### config.mk
export PLATFORM = asap7
export DESIGN_NAME = cb_dina_wb_flat
export DESIGN_NICKNAME = d
export VERILOG_FILES = /design/src/rtl/cb_dina_wb_if.sv /design/src/rtl/cb_dina_wb.sv /design/src/flat_wrapper.sv
export SDC_FILE = /design/constraint.sdc
export NUM_CORES = 1
export LEC_CHECK = 0
export BUFFER_PORTS_ARGS = -buffer_cell BUFx2_ASAP7_75t_R
export CAP_MARGIN = 40
export CORE_UTILIZATION = 33
export CORNER = BC
export CTS_BUF_LIST = BUFx4_ASAP7_75t_R
export CTS_CLUSTER_DIAMETER = 40
export DETAILED_ROUTE_END_ITERATION = 10
export HOLD_SLACK_MARGIN = 8.0
export PLACE_DENSITY_LB_ADDON = 0.12
export SYNTH_ARGS = -nofsm -noshare
export SYNTH_HDL_FRONTEND = slang
export SYNTH_SLANG_ARGS = --single-unit
### constraint.sdc
# times in ps, capacitances in fF
create_clock -name clk -period 840 [get_ports clk]
set_input_delay 126 -clock clk [delete_from_list [all_inputs] [get_ports clk]]
set_output_delay 126 -clock clk [all_outputs]
set_load 10 [all_outputs]
### src/rtl/cb_dina_wb_if.sv
// Write-back stream bundle: TB read-data input handshake plus the CB write port.
// Handshake: a word transfers on a rising clk edge where in_valid && in_ready are both high.
interface cb_dina_wb_if #(
  parameter int L      = 4,
  parameter int RSA_DW = 32,
  parameter int CB_AW  = 10
);
  logic                  in_valid;
  logic                  in_ready;
  logic [L*RSA_DW-1:0]   TB_douta;
  logic [L*RSA_DW-1:0]   CB_dina;
  logic [L-1:0]          CB_wea;
  logic                  CB_ena;
  logic [CB_AW-1:0]      CB_addra;

  modport master (
    output in_valid, TB_douta,
    input  in_ready, CB_dina, CB_wea, CB_ena, CB_addra
  );

  modport slave (
    input  in_valid, TB_douta,
    output in_ready, CB_dina, CB_wea, CB_ena, CB_addra
  );
endinterface

### src/rtl/cb_dina_wb.sv
// Bursts TB read words into CB memory, reordering lanes by the latched select.
// Every output is a register; a word accepted on edge N is written to CB on edge N+1.
module cb_dina_wb #(
  parameter int X              = 4,
  parameter int L              = 4,
  parameter int RSA_DW         = 32,
  parameter int CB_AW          = 10,
  parameter int SEQ_CNT_DW     = 10,
  parameter int CB_DINA_SEL_DW = 5
) (
  input  logic                      clk,
  input  logic                      sys_rst_n,
  input  logic                      start,
  input  logic [CB_AW-1:0]          base_addr,
  input  logic [SEQ_CNT_DW-1:0]     len,
  input  logic [CB_DINA_SEL_DW-1:0] CB_dina_sel,
  input  logic                      l_k_0,
  cb_dina_wb_if.slave               bus,
  output logic [SEQ_CNT_DW-1:0]     seq_cnt_out,
  output logic                      busy,
  output logic                      done,
  output logic [1:0]                o_dbg_state
);

  typedef enum logic [1:0] {S_IDLE = 2'd0, S_RUN = 2'd1, S_FLUSH = 2'd2} state_t;

  localparam logic [SEQ_CNT_DW-1:0] ONE_CNT = 1;

  state_t                      r_state;
  state_t                      w_next;
  logic [CB_AW-1:0]            r_base;
  logic [SEQ_CNT_DW-1:0]       r_len;
  logic [CB_DINA_SEL_DW-1:0]   r_sel;
  logic                        r_lk0;
  logic [SEQ_CNT_DW-1:0]       r_seq_cnt;
  logic                        r_in_ready;
  logic                        r_busy;
  logic                        r_done;
  logic                        r_ena;
  logic [L-1:0]                r_wea;
  logic [L*RSA_DW-1:0]         r_dina;
  logic [CB_AW-1:0]            r_addra;

  logic                        w_accept;
  logic                        w_last;
  logic [L*RSA_DW-1:0]         w_dina;
  logic [L-1:0]                w_wea;
  logic [CB_AW-1:0]            w_addr;

  assign w_accept = (r_state == S_RUN) && bus.in_valid;
  assign w_last   = w_accept && (r_seq_cnt == r_len - ONE_CNT);
  assign w_addr   = r_base + CB_AW'(r_seq_cnt);

  // State register
  always_ff @(posedge clk or negedge sys_rst_n) begin
    if (!sys_rst_n) r_state <= S_IDLE;
    else            r_state <= w_next;
  end

  // Next-state logic; start is only honoured in IDLE
  always_comb begin
    w_next = r_state;
    case (r_state)
      S_IDLE:  if (start) w_next = (len == '0) ? S_FLUSH : S_RUN;
      S_RUN:   if (w_last) w_next = S_FLUSH;
      S_FLUSH: w_next = S_IDLE;
      default: w_next = S_IDLE;
    endcase
  end

  // Write-data formatting for the beat being accepted this cycle
  always_comb begin
    w_dina = '0;
    w_wea  = '0;
    if (r_sel[4:2] == 3'b100) begin
      case (r_sel[1:0])
        2'b01: begin
          w_dina = bus.TB_douta;
          w_wea  = '1;
        end
        2'b10: begin
          for (int i = 0; i < L; i++) begin
            if (i < X) w_dina[i*RSA_DW +: RSA_DW] = bus.TB_douta[(X-1-i)*RSA_DW +: RSA_DW];
            else       w_dina[i*RSA_DW +: RSA_DW] = bus.TB_douta[i*RSA_DW +: RSA_DW];
          end
          w_wea = '1;
        end
        2'b11: begin
          w_dina[0 +: 2*RSA_DW] = r_lk0 ? bus.TB_douta[0 +: 2*RSA_DW]
                                        : bus.TB_douta[2*RSA_DW +: 2*RSA_DW];
          w_wea[1:0] = 2'b11;
        end
        default: ;
      endcase
    end
  end

  // Output and configuration registers; status flags decode the upcoming state
  always_ff @(posedge clk or negedge sys_rst_n) begin
    if (!sys_rst_n) begin
      r_base     <= '0;
      r_len      <= '0;
      r_sel      <= '0;
      r_lk0      <= 1'b0;
      r_seq_cnt  <= '0;
      r_in_ready <= 1'b0;
      r_busy     <= 1'b0;
      r_done     <= 1'b0;
      r_ena      <= 1'b0;
      r_wea      <= '0;
      r_dina     <= '0;
      r_addra    <= '0;
    end else begin
      r_in_ready <= (w_next == S_RUN);
      r_busy     <= (w_next != S_IDLE);
      r_done     <= (w_next == S_FLUSH);
      r_ena      <= w_accept;
      if (r_state == S_IDLE && start) begin
        r_base    <= base_addr;
        r_len     <= len;
        r_sel     <= CB_dina_sel;
        r_lk0     <= l_k_0;
        r_seq_cnt <= '0;
      end
      if (w_accept) begin
        r_addra   <= w_addr;
        r_dina    <= w_dina;
        r_wea     <= w_wea;
        r_seq_cnt <= r_seq_cnt + ONE_CNT;
      end else begin
        r_wea     <= '0;
      end
    end
  end

  assign bus.in_ready = r_in_ready;
  assign bus.CB_dina  = r_dina;
  assign bus.CB_wea   = r_wea;
  assign bus.CB_ena   = r_ena;
  assign bus.CB_addra = r_addra;
  assign seq_cnt_out  = r_seq_cnt;
  assign busy         = r_busy;
  assign done         = r_done;
  assign o_dbg_state  = r_state;

endmodule

### src/flat_wrapper.sv
// flat-port wrapper written by rule: the top's interface ports become plain ports
module cb_dina_wb_flat 
#(
  parameter int X              = 4,
  parameter int L              = 4,
  parameter int RSA_DW         = 32,
  parameter int CB_AW          = 10,
  parameter int SEQ_CNT_DW     = 10,
  parameter int CB_DINA_SEL_DW = 5
)
  (clk, sys_rst_n, start, base_addr, len, CB_dina_sel, l_k_0, seq_cnt_out, busy, done, o_dbg_state, bus_in_valid, bus_TB_douta, bus_in_ready, bus_CB_dina, bus_CB_wea, bus_CB_ena, bus_CB_addra);
  cb_dina_wb_if #(.L(L), .RSA_DW(RSA_DW), .CB_AW(CB_AW)) bus_i ();
  input  logic clk;
  input  logic sys_rst_n;
  input  logic start;
  input  logic [CB_AW-1:0] base_addr;
  input  logic [SEQ_CNT_DW-1:0] len;
  input  logic [CB_DINA_SEL_DW-1:0] CB_dina_sel;
  input  logic l_k_0;
  output logic [SEQ_CNT_DW-1:0] seq_cnt_out;
  output logic busy;
  output logic done;
  output logic [1:0] o_dbg_state;
  input wire logic [$bits(bus_i.in_valid)-1:0] bus_in_valid;
  input wire logic [$bits(bus_i.TB_douta)-1:0] bus_TB_douta;
  output wire logic [$bits(bus_i.in_ready)-1:0] bus_in_ready;
  output wire logic [$bits(bus_i.CB_dina)-1:0] bus_CB_dina;
  output wire logic [$bits(bus_i.CB_wea)-1:0] bus_CB_wea;
  output wire logic [$bits(bus_i.CB_ena)-1:0] bus_CB_ena;
  output wire logic [$bits(bus_i.CB_addra)-1:0] bus_CB_addra;
  assign bus_i.in_valid = bus_in_valid;
  assign bus_i.TB_douta = bus_TB_douta;
  assign bus_in_ready = bus_i.in_ready;
  assign bus_CB_dina = bus_i.CB_dina;
  assign bus_CB_wea = bus_i.CB_wea;
  assign bus_CB_ena = bus_i.CB_ena;
  assign bus_CB_addra = bus_i.CB_addra;
  cb_dina_wb #(.X(X), .L(L), .RSA_DW(RSA_DW), .CB_AW(CB_AW), .SEQ_CNT_DW(SEQ_CNT_DW), .CB_DINA_SEL_DW(CB_DINA_SEL_DW)) u_core (.clk(clk), .sys_rst_n(sys_rst_n), .start(start), .base_addr(base_addr), .len(len), .CB_dina_sel(CB_dina_sel), .l_k_0(l_k_0), .bus(bus_i), .seq_cnt_out(seq_cnt_out), .busy(busy), .done(done), .o_dbg_state(o_dbg_state));
endmodule
Word-level counts from Yosys, hierarchy flattened

Index checks and enable logic that the tools add are counted.
Widths: inputs -> output; s select.

Register bits: 184
Input bits: 158
Output and inout bits: 158
Logic and storage cells: 47

Add/sub/neg operators: 3
Eq/ne operators: 8
Mux-type cells: 14
Reductions and logical operators: 9

Operators with widths:

| operator              | count |
|---|---|
| $pmux 64 s3           | 1 |
| $mux 128              | 1 |
| $pmux 64 s2           | 1 |
| $mux 64               | 1 |
| $mux 10               | 2 |
| $add 10x1->10 const B | 1 |
| $add 10x10->10        | 1 |
| $eq 10x10->1          | 1 |
| $logic_not 10->1      | 1 |
| $mux 2                | 5 |
| $sub 10x1->10 const B | 1 |
| $mux 4                | 2 |
| $eq 2x1->1 const B    | 3 |
| $eq 2x2->1 const B    | 3 |
| $pmux 2 s2            | 1 |
| $reduce_bool 2->1     | 2 |
| $eq 3x3->1 const B    | 1 |
| $logic_and 1x1->1     | 3 |
| $reduce_or 3->1       | 1 |
| $logic_not 2->1       | 1 |
| $reduce_or 2->1       | 1 |

Logic depth before layout (Yosys ltp)

Gate-level depths: netlist of the first run.

Depth in word-level cells: 6
Depth in mapped cells: 13
Mapped depth without buffers: 12

Worst setup path after synthesis of the first run

Ideal clock, no wire load.

Path type: reg2reg
Start point: reg u_core.r_seq_cnt[1], in the netlist u_core.seq_cnt_out[1]
End point: reg u_core.r_addra[9], in the netlist u_core.bus.CB_addra[9]
Setup time: 14.7 ps
Arrival time: 330.2 ps
Required time: 825.3 ps
Setup slack: 495.2 ps
Cell stages (with the launch flop): 13
Buffers on the path: 0
Clock period less this slack: 344.8 ps
Path through: DFFASRHQNx1 -> INVx1 -> FAx1 -> MAJx2 -> MAJx2 -> INVx1 -> FAx1 -> MAJx2 -> MAJx2 -> MAJx2 -> MAJx2 -> XNOR2x2 -> OA21x2

Longest elaborated chain between the ends: 1

Ends and longest elaborated chain:

| what                     | RTL line          | RTL |
|---|---|---|
| start: declaration       | cb_dina_wb.sv:35  | `logic [SEQ_CNT_DW-1:0] r_seq_cnt;` |
| start signal: assignment | cb_dina_wb.sv:129 | `r_seq_cnt <= r_seq_cnt + ONE_CNT;` |
| $add 10x10->10           | cb_dina_wb.sv:52  | `assign w_addr = r_base + CB_AW'(r_seq_cnt);` |
| end signal: assignment   | cb_dina_wb.sv:126 | `r_addra <= w_addr;` |
| end: declaration         | cb_dina_wb.sv:42  | `logic [CB_AW-1:0] r_addra;` |

No other way between the ends.
A chain may end at the register's enable or synchronous reset.

Worst setup path after layout of the first run

Start point: in bus_in_valid
End point: reg u_core.r_dina[86], in the netlist u_core.bus.CB_dina[86]

Longest elaborated chain between the ends: 1

Ends and longest elaborated chain:

| what                   | RTL line           | RTL |
|---|---|---|
| start: declaration     | flat_wrapper.sv:24 | `input wire logic [$bits(bus_i.in_valid)-1:0] bus_in_valid;` |
| $logic_and 1x1->1      | cb_dina_wb.sv:50   | `assign w_accept = (r_state == S_RUN) && bus.in_valid;` |
| end signal: assignment | cb_dina_wb.sv:127  | `r_dina <= w_dina;` |
| end: declaration       | cb_dina_wb.sv:41   | `logic [L*RSA_DW-1:0] r_dina;` |

No other way between the ends.

==> flow_summary.toml, run 1 <==
[outcome]
status = "complete, no violations"

[clocking]
cts_tree = "done"
cts.clk_slew.worst_paths_ps = 20
cts_hold_buf = 0
cts_inserted_buffers = 17
cts.repair.resized = 0
cts_root_buf = "BUFx4"
cts_max_level = 4
post-cts-setup-buffer-count = 0
clk_latency_ps = 59
clock_sinks = 180
cts.path.max_buffers = 2

[die]
core_area_um2 = 426.6
die_area_um2 = 521.8
start_util_pct = 33.61
ios = 316
fp.dieH_um = 22.84
die_w_um = 22.84
rows = 76

[timing]
rsz0062_at_grt = "false"
maxSlewViolCount = 0
setup_tns_ps = 0
clock.fmax_ghz = 2.442
setup_ws_ps = 430.5
finalCriticalPeriod_ps = 409.5
final_hold_viol_count = 0
worst_pin_slew_ps = 222.4
clock-skew-final_ps = 4.427
post-route-period-util_pct = 48.75
relSlewSlack_pct = 30.51
setup_viol = 0

[logic_synthesis]
synth_top_cell_by_area = "DFFASRHQNx1"
synthesis.area_um2 = 143.4
synth_cell_type_count = 30
yosysWarnings = 1
syn_area_per_cell_um2 = 0.1520
ys_seq_area_share_pct = 47.59
syn-instance-count = 943
synth_seq_cells = 180
synth_top_area_share_pct = 47.59
synthTopCellsByArea = "DFFASRHQNx1 48%, AO22x1 29%, INVx1 5.2%, BUFx2 4.3%, AO21x1 2.4%"

[power]
finalPower_mw = 0.9628
p_sw_share_pct = 44.96
p_seq_share_pct = 32.0
p_clk_share_pct = 17.8
internal-power_mw = 0.5299
switchingPower_mw = 0.4328
peakVddDrop_uv = 1295
combinationalPowerShare_pct = 50.2
power.leakage_nw = 74.46
powerDensity_nw_per_um2 = 5458

[global_routing]
track_usage_pct = 9.430
grt_pass1_vias = 10424
grt_max_degree = 77
globalRouteOverflowTotal = 0
grt_pass1_wl_um = 6125

[cells_and_area]
area_delta_synth_final_pct = 23.03
multiInputGateArea_um2 = 60.99
fillers = 2261
diodes = 0
layout_commonest_cell = "AO22x1"
ff_latch_area_um2 = 68.23
final_cell_mix = "321 x AO22x1, 314 x BUFx2, 180 x DFFASRHQNx1, 180 x TIEHIx1, 169 x INVx1"
drive_gt1_share_pct = 30.72
fin_nets = 1540

[setup_path]
crit_path_max_incr_delay_ps = 75
reg2reg_slack_ps = 448
crit_family = "simple AND/OR/NAND/NOR gates"
reg2regPathDepth = 6
crit_arrival_ps = 453
critPathSlowestCell = "AND4x2"
path_cells = "BUFx2, INVx1, OR3x2, INVx2, AND4x2, BUFx3, AO22x1"
cp-end-kind = "flop"
r2r_end = "u_core.bus.CB_dina[86]"
cp.buffers_inverters = 4
required_ps = 883
startpoint_type = "input port"
critical_path_class = "input port to flop"
cp_max_fo = 73
r2r_start = "u_core.done"

[run]
drv_cap = 0

[placement]
io_buffers = 315
hpwl_um = 2828
gp_congestion = 0.5524
pre_cts_slack_ps = 328.1

[hold_path]
hold_path.class = "flop to flop"
hold_start = "u_core.bus.CB_dina[109]"
hold_path_end = "u_core.bus.CB_dina[109]"
min_path_cells = 2

[drt]
drt_first_iter_violations = 202
drt-total-wl_um = 4115
drc = 0
wl_per_cell_um = 2.669
num_vias = 11317
viasPerCell = 7.339
final_antenna_net_count = 0
drt_pass1_iterations = 4
Yosys cell counts:
cell type,number
AND2x2,18
OR2x2,3
AOI21x1,3
AND5x1,1
BUFx3,4
AND3x1,11
OA21x2,19
DFFASRHQNx1,180
MAJx2,8
AO21x1,40
AO32x1,1
INVx1,169
BUFx6f,1
AO22x1,321
TIEHIx1,1
NOR2x1,20
BUFx2,84
OR4x1,5
OR3x1,8
NAND2x1,11
XNOR2x2,8
OA211x2,1
OAI21x1,4
NOR3x1,1
FAx1,4
INVx2,2
OR5x1,2
AND4x1,2
XOR2x2,9
NAND3x1,2
worst min-delay path, cell delays in order (launching register included):
cell	delay, ps
DFFASRHQNx1	40
INVx1	7
AO22x1	15
layer usage:
| layer | track usage (%) | vias to the layer above | part of all wire [%] | routed length (µm) |
|---|---|---|---|---|
| M7 | 0 | - | 0 | 0 |
| M6 | 0 | 0 | 0 | 0 |
| M5 | 3.485 | 0 | 4.9 | 203 |
| M4 | 3.742 | 195 | 9.3 | 383 |
| M3 | 18.10 | 675 | 46 | 1900 |
| M2 | 21.11 | 6420 | 40 | 1627 |
| M1 | - | 4027 | - | - |
cells by family after synthesis:
family / after synthesis / share of synthesized area (%)
other: 1 / 0.03051
buffers and inverters: 260 / 9.855
adders and majority gates: 12 / 1.302
and+or+nand+nor: 84 / 5.410
DFF: 180 / 47.59
AOI/OAI and AO/OA: 389 / 33.91
xor gates and xnor gates: 17 / 1.902
how the worst max path moves through the flow:
stage	start	to	slack [ps]	cells after the start
floorplan	u_core.seq_cnt_out[1]	u_core.bus.CB_addra[9]	495	12
global placement	bus_in_valid	u_core.bus.CB_wea[2]	327	7
detailed placement	bus_in_valid	u_core.bus.CB_wea[2]	328	7
CTS	bus_in_valid	u_core.bus.CB_wea[2]	391	7
global route	bus_in_valid	u_core.bus.CB_dina[86]	427	7
finish	bus_in_valid	u_core.bus.CB_dina[86]	431	7
flip-flops by register name (all words and copies together), names as in the netlist:
signal               count
u_core.r_sel             5
u_core.bus.CB_ena        1
u_core.done              1
u_core.bus.CB_dina     128
u_core.r_lk0             1
u_core.o_dbg_state       1
u_core.busy              1
u_core.r_len            10
u_core.r_base           10
u_core.bus.CB_addra     10
u_core.bus.CB_wea        2
u_core.seq_cnt_out      10
final cells by class:
cell class / count / area share, %
Clock buffer: 18 / 1.041
Clock inverter: 13 / 0.4877
Inverter: 171 / 4.257
Multi-Input combinational cell: 502 / 34.58
Sequential cell: 180 / 38.68
Tap cell: 152 / 2.513
Tie cell: 180 / 4.464
Timing Repair Buffer: 326 / 13.98
metrics by stage:
step	cells	cell area (µm²)	utilization (%)	hold slack, ps
2_1_floorplan	1122	151.2	-	46.18
3_3_place_gp	1508	172.7	40.49	47.82
3_5_place_dp	1508	172.7	40.49	47.76
4_1_cts	1539	175.4	41.12	48.51
5_1_grt	1542	176.4	41.35	49.57
6_report	1542	176.4	41.35	48.16
power groups by stage:
stage	sequential (mW)	clock, mW	combinational (mW)
2_1_floorplan	0.309	0	0.402
6_report	0.308	0.171	0.483
5_1_grt	0.311	0.185	0.507
3_3_place_gp	0.316	0	0.483
4_1_cts	0.309	0.175	0.484
3_5_place_dp	0.316	0	0.483
Power figures use the tool's default switching activity.
==> run 2: changes to the inputs <==
--- a/config.mk
+++ b/config.mk
@@ -5,6 +5,7 @@
 export SDC_FILE = /design/constraint.sdc
 export NUM_CORES = 1
 export LEC_CHECK = 0
+export ABC_AREA = 1
 export BUFFER_PORTS_ARGS = -buffer_cell BUFx2_ASAP7_75t_R
 export CAP_MARGIN = 40
 export CORE_UTILIZATION = 33
==> constraint.sdc (replaced) <==
# times in ps, capacitances in fF
create_clock -name clk -period 400 [get_ports clk]
set_input_delay 60 -clock clk [delete_from_list [all_inputs] [get_ports clk]]
set_output_delay 60 -clock clk [all_outputs]
set_load 10 [all_outputs]
==> run 2 against run 1 <==
Compared with the run above: sequential share of layout area shrank 0.66 points; cell count grew 4.6%; combinational power rose to 4.2 times the previous value; clock power grew 110%; synthesized cell count rose by 3.6%; global-route usage increased by 0.50 points; core utilization increased by 0.72 points; area after synthesis grew 0.20%; total power rose to 3.4 times the previous value; non-clock buffer count rose by 34; cell area increased by 1.7%; critical path type is now flop to flop; critical endpoint is now u_core.bus.CB_addra[8]; highest routed layer unchanged.
==> flow_summary.toml, run 2 <==
[outcome]
status = "complete, no violations"

[cells_and_area]
fillers = 2233
final-instance-count-excl-fill = 1613
final_cell_mix = "340 x BUFx2, 193 x AO22x1, 180 x DFFASRHQNx1, 180 x TIEHIx1, 178 x INVx1"
drive_gt1_share_pct = 29.64
multiInputGateArea_um2 = 61.09
final_area_um2 = 179.5
ff_latch_area_um2 = 68.23
finalCoreUtilization_pct = 42.06
diodes = 0
area_delta_synth_final_pct = 24.92
fin_nets = 1612
largest_reg_flops = 128
layout_commonest_cell = "BUFx2"

[logic_synthesis]
synth-xor-area-share_pct = 1.796
synth_commonest_cells = "193 x AO22x1, 180 x DFFASRHQNx1, 178 x INVx1, 103 x AO21x1, 82 x BUFx2"
synth_top_area_share_pct = 47.50
synth_comb_area_leader = "compound AO/OA/AOI/OAI gates"
synth_seq_cells = 180
ys_seq_area_share_pct = 47.50
synthFlopType = "DFFASRHQNx1"
synth_most_common_cell = "AO22x1"
synth_top_cell_by_area = "DFFASRHQNx1"
synth-simple-area-share_pct = 7.845
synth_compound_area_share_pct = 32.30
synth_cell_type_count = 38
synthAdderAreaFrac_pct = 0.5684
yosysWarnings = 1
synthesis.area_um2 = 143.7
synthArstFlopShare_pct = 100.0
syn-instance-count = 977
synthTopCellsByArea = "DFFASRHQNx1 47%, AO22x1 18%, AO21x1 6.3%, AO32x1 5.6%, INVx1 5.4%"
syn_area_per_cell_um2 = 0.1470

[drt]
num_vias = 11780
drc = 0
drt_pass1_iterations = 4
drt-total-wl_um = 4289
wl_per_cell_um = 2.659
final_antenna_net_count = 0
drt_first_iter_violations = 221
viasPerCell = 7.303

[setup_path]
startpoint_type = "flop"
cp_max_fo = 7
critical_path_class = "flop to flop"
crit_arrival_ps = 358
cp-end-kind = "flop"
required_ps = 448

[timing]
worst_pin_slew_ps = 272.4
setup_viol = 0
maxSlewViolCount = 0
rsz0062_at_grt = "false"
relSlewSlack_pct = 14.87
finalCriticalPeriod_ps = 310.6
clock-skew-final_ps = 4.120
setup_ws_ps = 89.38
clock.fmax_ghz = 3.219
final_hold_viol_count = 0
post-route-period-util_pct = 77.65
setup_tns_ps = 0

[placement]
pre_cts_slack_ps = 92.73
dp_cells = 1555
hpwl_um = 3004
place_area_um2 = 174.3
gp_congestion = 0.5454
io_buffers = 315

[clocking]
cts_max_level = 4
cts.clk_slew.worst_paths_ps = 20
cts_root_buf = "BUFx4"
cts_inserted_buffers = 17
cts.repair.resized = 0
clk_latency_ps = 61
cts.path.max_buffers = 2
cts_tree = "done"
clock_sinks = 180

[hold_path]
hold_path.class = "input port to flop"

[power]
peakVddDrop_uv = 4429
powerDensity_nw_per_um2 = 18340
power.leakage_nw = 78.07

[die]
fp.dieH_um = 22.86
start_util_pct = 33.67
rows = 76
die_w_um = 22.86
ios = 316
die_area_um2 = 522.8
core_area_um2 = 426.6

[global_routing]
grt_pass1_wl_um = 6358
grt_pass1_vias = 10603
globalRouteOverflowTotal = 0
grt_max_degree = 143
track_usage_pct = 9.929

[run]
drv_cap = 0
## run 2: cell count changes after synthesis, moves of 7 or more
cell     before  now
OR3x1         8    0
INVx1       169  178
AO22x1      321  193
NAND2x1      11   19
AOI21x1       3   11
AO32x1        1   69
OA21x2       19    8
MAJx2         8    0
NOR2x1       20   57
AND2x2       18    8
AND3x1       11    4
AO21x1       40  103
## run 2: cell type report
type                            count  area share [%]
Clock buffer                       20           1.137
Sequential cell                   180           38.02
Tie cell                          180           4.387
Multi-Input combinational cell    530           34.04
Tap cell                          152           2.470
Inverter                          181           4.444
Timing Repair Buffer              360           15.15
Clock inverter                     10          0.3412
## run 2: path summary, 6_finish.rpt
path	to	slack, ps	depth (start not counted)	start
worst max-delay path	u_core.bus.CB_addra[8]	89	12	u_core.seq_cnt_out[0]
worst min-delay path	u_core.r_base[2]	21	3	base_addr[2]
worst max register to register	u_core.bus.CB_addra[8]	89	12	u_core.seq_cnt_out[0]
worst min register to register	u_core.bus.CB_addra[1]	48	2	u_core.bus.CB_addra[1]
max in group asynchronous	u_core.bus.CB_dina[64]	266	2	sys_rst_n
min in group asynchronous	u_core.bus.CB_dina[127]	22	1	sys_rst_n
## run 2: what timing repair did
action,CTS,global route
setup buffers,0,0
hold buffers,26,0
hold endpoints to repair,26,0
## run 2: kinds of logic (layout without fill, tap and decap cells)
| group | count (synthesis) | after routing |
|---|---|---|
| compound gates | 399 | 399 |
| xor+xnor | 16 | 16 |
| flops | 180 | 180 |
| fa+ha+maj | 4 | 4 |
| other cells | 1 | 180 |
| buf+inv | 266 | 571 |
| simple gates | 111 | 111 |
## run 2: power by group
| part | switching [mW] | internal, mW | total (mW) |
|---|---|---|---|
| Clock | 0.234 | 0.127 | 0.361 |
| Sequential | 0.133 | 0.767 | 0.900 |
| Combinational | 1.27 | 0.760 | 2.03 |
## run 2: layer usage
metal  track usage (%)  wire (µm)  vias to the layer above
M1                   -          -                     4194
M7                   0          0                        -
M3               18.29       1954                      728
M2               22.25       1670                     6651
M6                   0          0                        0
M5               4.469        279                        0
M4               4.154        384                      207
## run 2: through the flow
| step | hold slack [ps] | power, mW |
|---|---|---|
| after CTS | 13.89 | 3.301 |
| final | 20.79 | 3.291 |
| after global routing | 12.88 | 3.417 |
| after floorplan | 43.10 | 2.600 |
| after global placement | 47.36 | 2.932 |
| after detailed placement | 47.26 | 2.934 |
## run 2: critical path, stage by stage, from the launching register on
cell	delay, ps
DFFASRHQNx1	65
NOR2x1	25
FAx1	36
OA22x2	27
AOI22x1	9
FAx1	19
INVx1	17
FAx1	19
INVx1	14
NAND3x1	14
AO22x1	19
XNOR2x2	21
AO21x1	12
==> run 3: changes to the inputs <==
--- a/config.mk
+++ b/config.mk
@@ -5,7 +5,7 @@
 export SDC_FILE = /design/constraint.sdc
 export NUM_CORES = 1
 export LEC_CHECK = 0
-export ABC_AREA = 1
+export ABC_AREA = 0
 export BUFFER_PORTS_ARGS = -buffer_cell BUFx2_ASAP7_75t_R
 export CAP_MARGIN = 40
 export CORE_UTILIZATION = 33
==> constraint.sdc (replaced) <==
# times in ps, capacitances in fF
create_clock -name clk -period 280 [get_ports clk]
set_input_delay 42 -clock clk [delete_from_list [all_inputs] [get_ports clk]]
set_output_delay 42 -clock clk [all_outputs]
set_load 10 [all_outputs]
==> run 3 against run 2 <==
Compared with the run above: the flow now finishes with violations (setup timing); combinational power decreased by 19%; core utilization rose by 4.0 points; via count rose by 6.9%; cell count up 12%; fmax up 9.3%; hold slack got worse by 6.2 ps; sequential power up 1%; total power decreased by 5.5%; critical path depth is 7 lower; largest cell class unchanged; largest power group unchanged.
==> flow_summary.toml, run 3 (synthesized netlist as in run 1, its figures left out) <==
[power]
power.leakage_nw = 87.39
peakVddDrop_uv = 4413
finalPower_mw = 3.111
powerDensity_nw_per_um2 = 15840

[die]
start_util_pct = 33.61
die_area_um2 = 521.8
rows = 76
die_w_um = 22.84
core_area_um2 = 426.6
ios = 316
fp.dieH_um = 22.84

[timing]
setup_tns_ps = -46.83
clock-skew-final_ps = 3.993
setup_ws_ps = -4.186
finalCriticalPeriod_ps = 284.2
clock.fmax_ghz = 3.519
relSlewSlack_pct = 31.80
setup_viol = 29
worst_hold_slack_ps = 14.55
final_hold_viol_count = 0
maxSlewViolCount = 0
rsz0062_at_grt = "true"
worst_pin_slew_ps = 218.3
post-route-period-util_pct = 101.5

[setup_path]
reg2regPathDepth = 5
required_ps = 337
crit_arrival_ps = 341
cp-end-kind = "flop"
cp.buffers_inverters = 3
path_cells = "INVx2, OR3x2, BUFx6f, BUFx6f, AO22x1"
crit_family = "buffers and inverters"
startpoint_type = "flop"
critPathSlowestCell = "DFFASRHQNx1"
cp_max_fo = 90
cp.depth = 5
crit_path_max_incr_delay_ps = 53
critical_path_class = "flop to flop"
path_common_cell = "BUFx6f"

[cells_and_area]
fin_nets = 1811
final-instance-count-excl-fill = 1814
largest_reg_flops = 128
finalCoreUtilization_pct = 46.04
final_area_um2 = 196.4
final_cell_mix = "557 x BUFx2, 321 x AO22x1, 180 x DFFASRHQNx1, 180 x TIEHIx1, 167 x INVx1"
layout_commonest_cell = "BUFx2"
diodes = 0
area_delta_synth_final_pct = 36.99
drive_gt1_share_pct = 42.18

[drt]
drt_first_iter_violations = 177
drt_pass1_iterations = 4
final_antenna_net_count = 0
wl_m3_um = 2087
wl_m4_um = 385
viasPerCell = 6.940
wl_per_cell_um = 2.417
drt-total-wl_um = 4385
num_vias = 12589
drc = 0
wl_m2_um = 1733
topRoutingLayerUsed = "M5"

[run]
drv_cap = 0

[clocking]
cts.clk_slew.worst_paths_ps = 23
cts_max_level = 4
clk_latency_ps = 62
cts_root_buf = "BUFx4"
cts.repair.resized = 0
post-cts-setup-buffer-count = 0
clock_sinks = 180
cts_inserted_buffers = 17
cts.path.max_buffers = 2
cts_tree = "done"

[outcome]
violations = "setup timing"
status = "complete, but fails checks"

[global_routing]
grt_max_degree = 91
track_usage_pct = 10.19
grt_pass1_vias = 11710
globalRouteOverflowTotal = 0
grt_pass1_wl_um = 6620

[placement]
place_area_um2 = 175.8
io_buffers = 315
dp_cells = 1539
pre_cts_slack_ps = -10.52
hpwl_um = 2958
gp_congestion = 0.5526

[hold_path]
hold_path.class = "input port to flop"
min_path_cells = 4
==> run 3: cell count changes in the layout (fill, tap and decap cells not counted), sizes merged, moves of 7 or more <==
cell,before,now
AO32,69,1
AOI21,11,3
MAJ,0,8
AO21,103,40
NAND2,21,11
BUF,380,615
AND2,8,18
AO22,193,321
OR3,0,8
OA21,8,19
AND3,4,11
NOR2,59,20
==> run 3: routing by layer <==
| metal | vias up | global-route usage [%] |
|---|---|---|
| M1 | 4570 | - |
| M2 | 7069 | 22.90 |
| M3 | 763 | 20.01 |
| M4 | 187 | 3.853 |
| M5 | 0 | 3.241 |
| M6 | 0 | 0 |
| M7 | - | 0 |
==> run 3: path summary, 6_finish.rpt <==
path                              start                 endpoint  slack, ps
min in group asynchronous     sys_rst_n  u_core.bus.CB_dina[117]         17
min                        base_addr[6]         u_core.r_base[6]         15
max reg2reg                 u_core.done   u_core.bus.CB_dina[85]         -4
min reg2reg                 u_core.done    u_core.o_dbg_state[0]         47
max                         u_core.done   u_core.bus.CB_dina[85]         -4
max in group asynchronous     sys_rst_n   u_core.bus.CB_dina[37]        171
==> run 3: where the power goes <==
part	internal, mW	switching (mW)	total, mW
logic	0.725	0.929	1.65
registers	0.829	0.0827	0.911
clock network	0.179	0.366	0.546
total	1.73	1.38	3.11
==> run 3: timing repair <==
| action | 4_1_cts | 5_1_grt |
|---|---|---|
| endpoints found under the setup margin | 3 | 18 |
| hold buffers | 227 | 16 |
| cloned | 0 | 0 |
| pin swaps | 9 | 2 |
| endpoints found under the hold margin | 187 | 16 |
==> run 3: area by class of cell <==
| cell class | count | area, µm² |
|---|---|---|
| fillers | 2296 | 230.2 |
| flip-flops and latches | 180 | 68.23 |
| multi-input cells | 502 | 60.99 |
| repair buffers | 597 | 44.41 |
| tie cells | 180 | 7.873 |
| inverters | 171 | 7.552 |
| well taps | 152 | 4.432 |
| clock buffers | 18 | 1.837 |
| clock inverters | 14 | 1.064 |
==> run 3: worst reg2reg max path: cells and delay by family, from the launching register on <==
family	cells	stage delay [ps]
flops	1	53
simple gates	1	38
buf+inv	3	154
compound gates	1	34
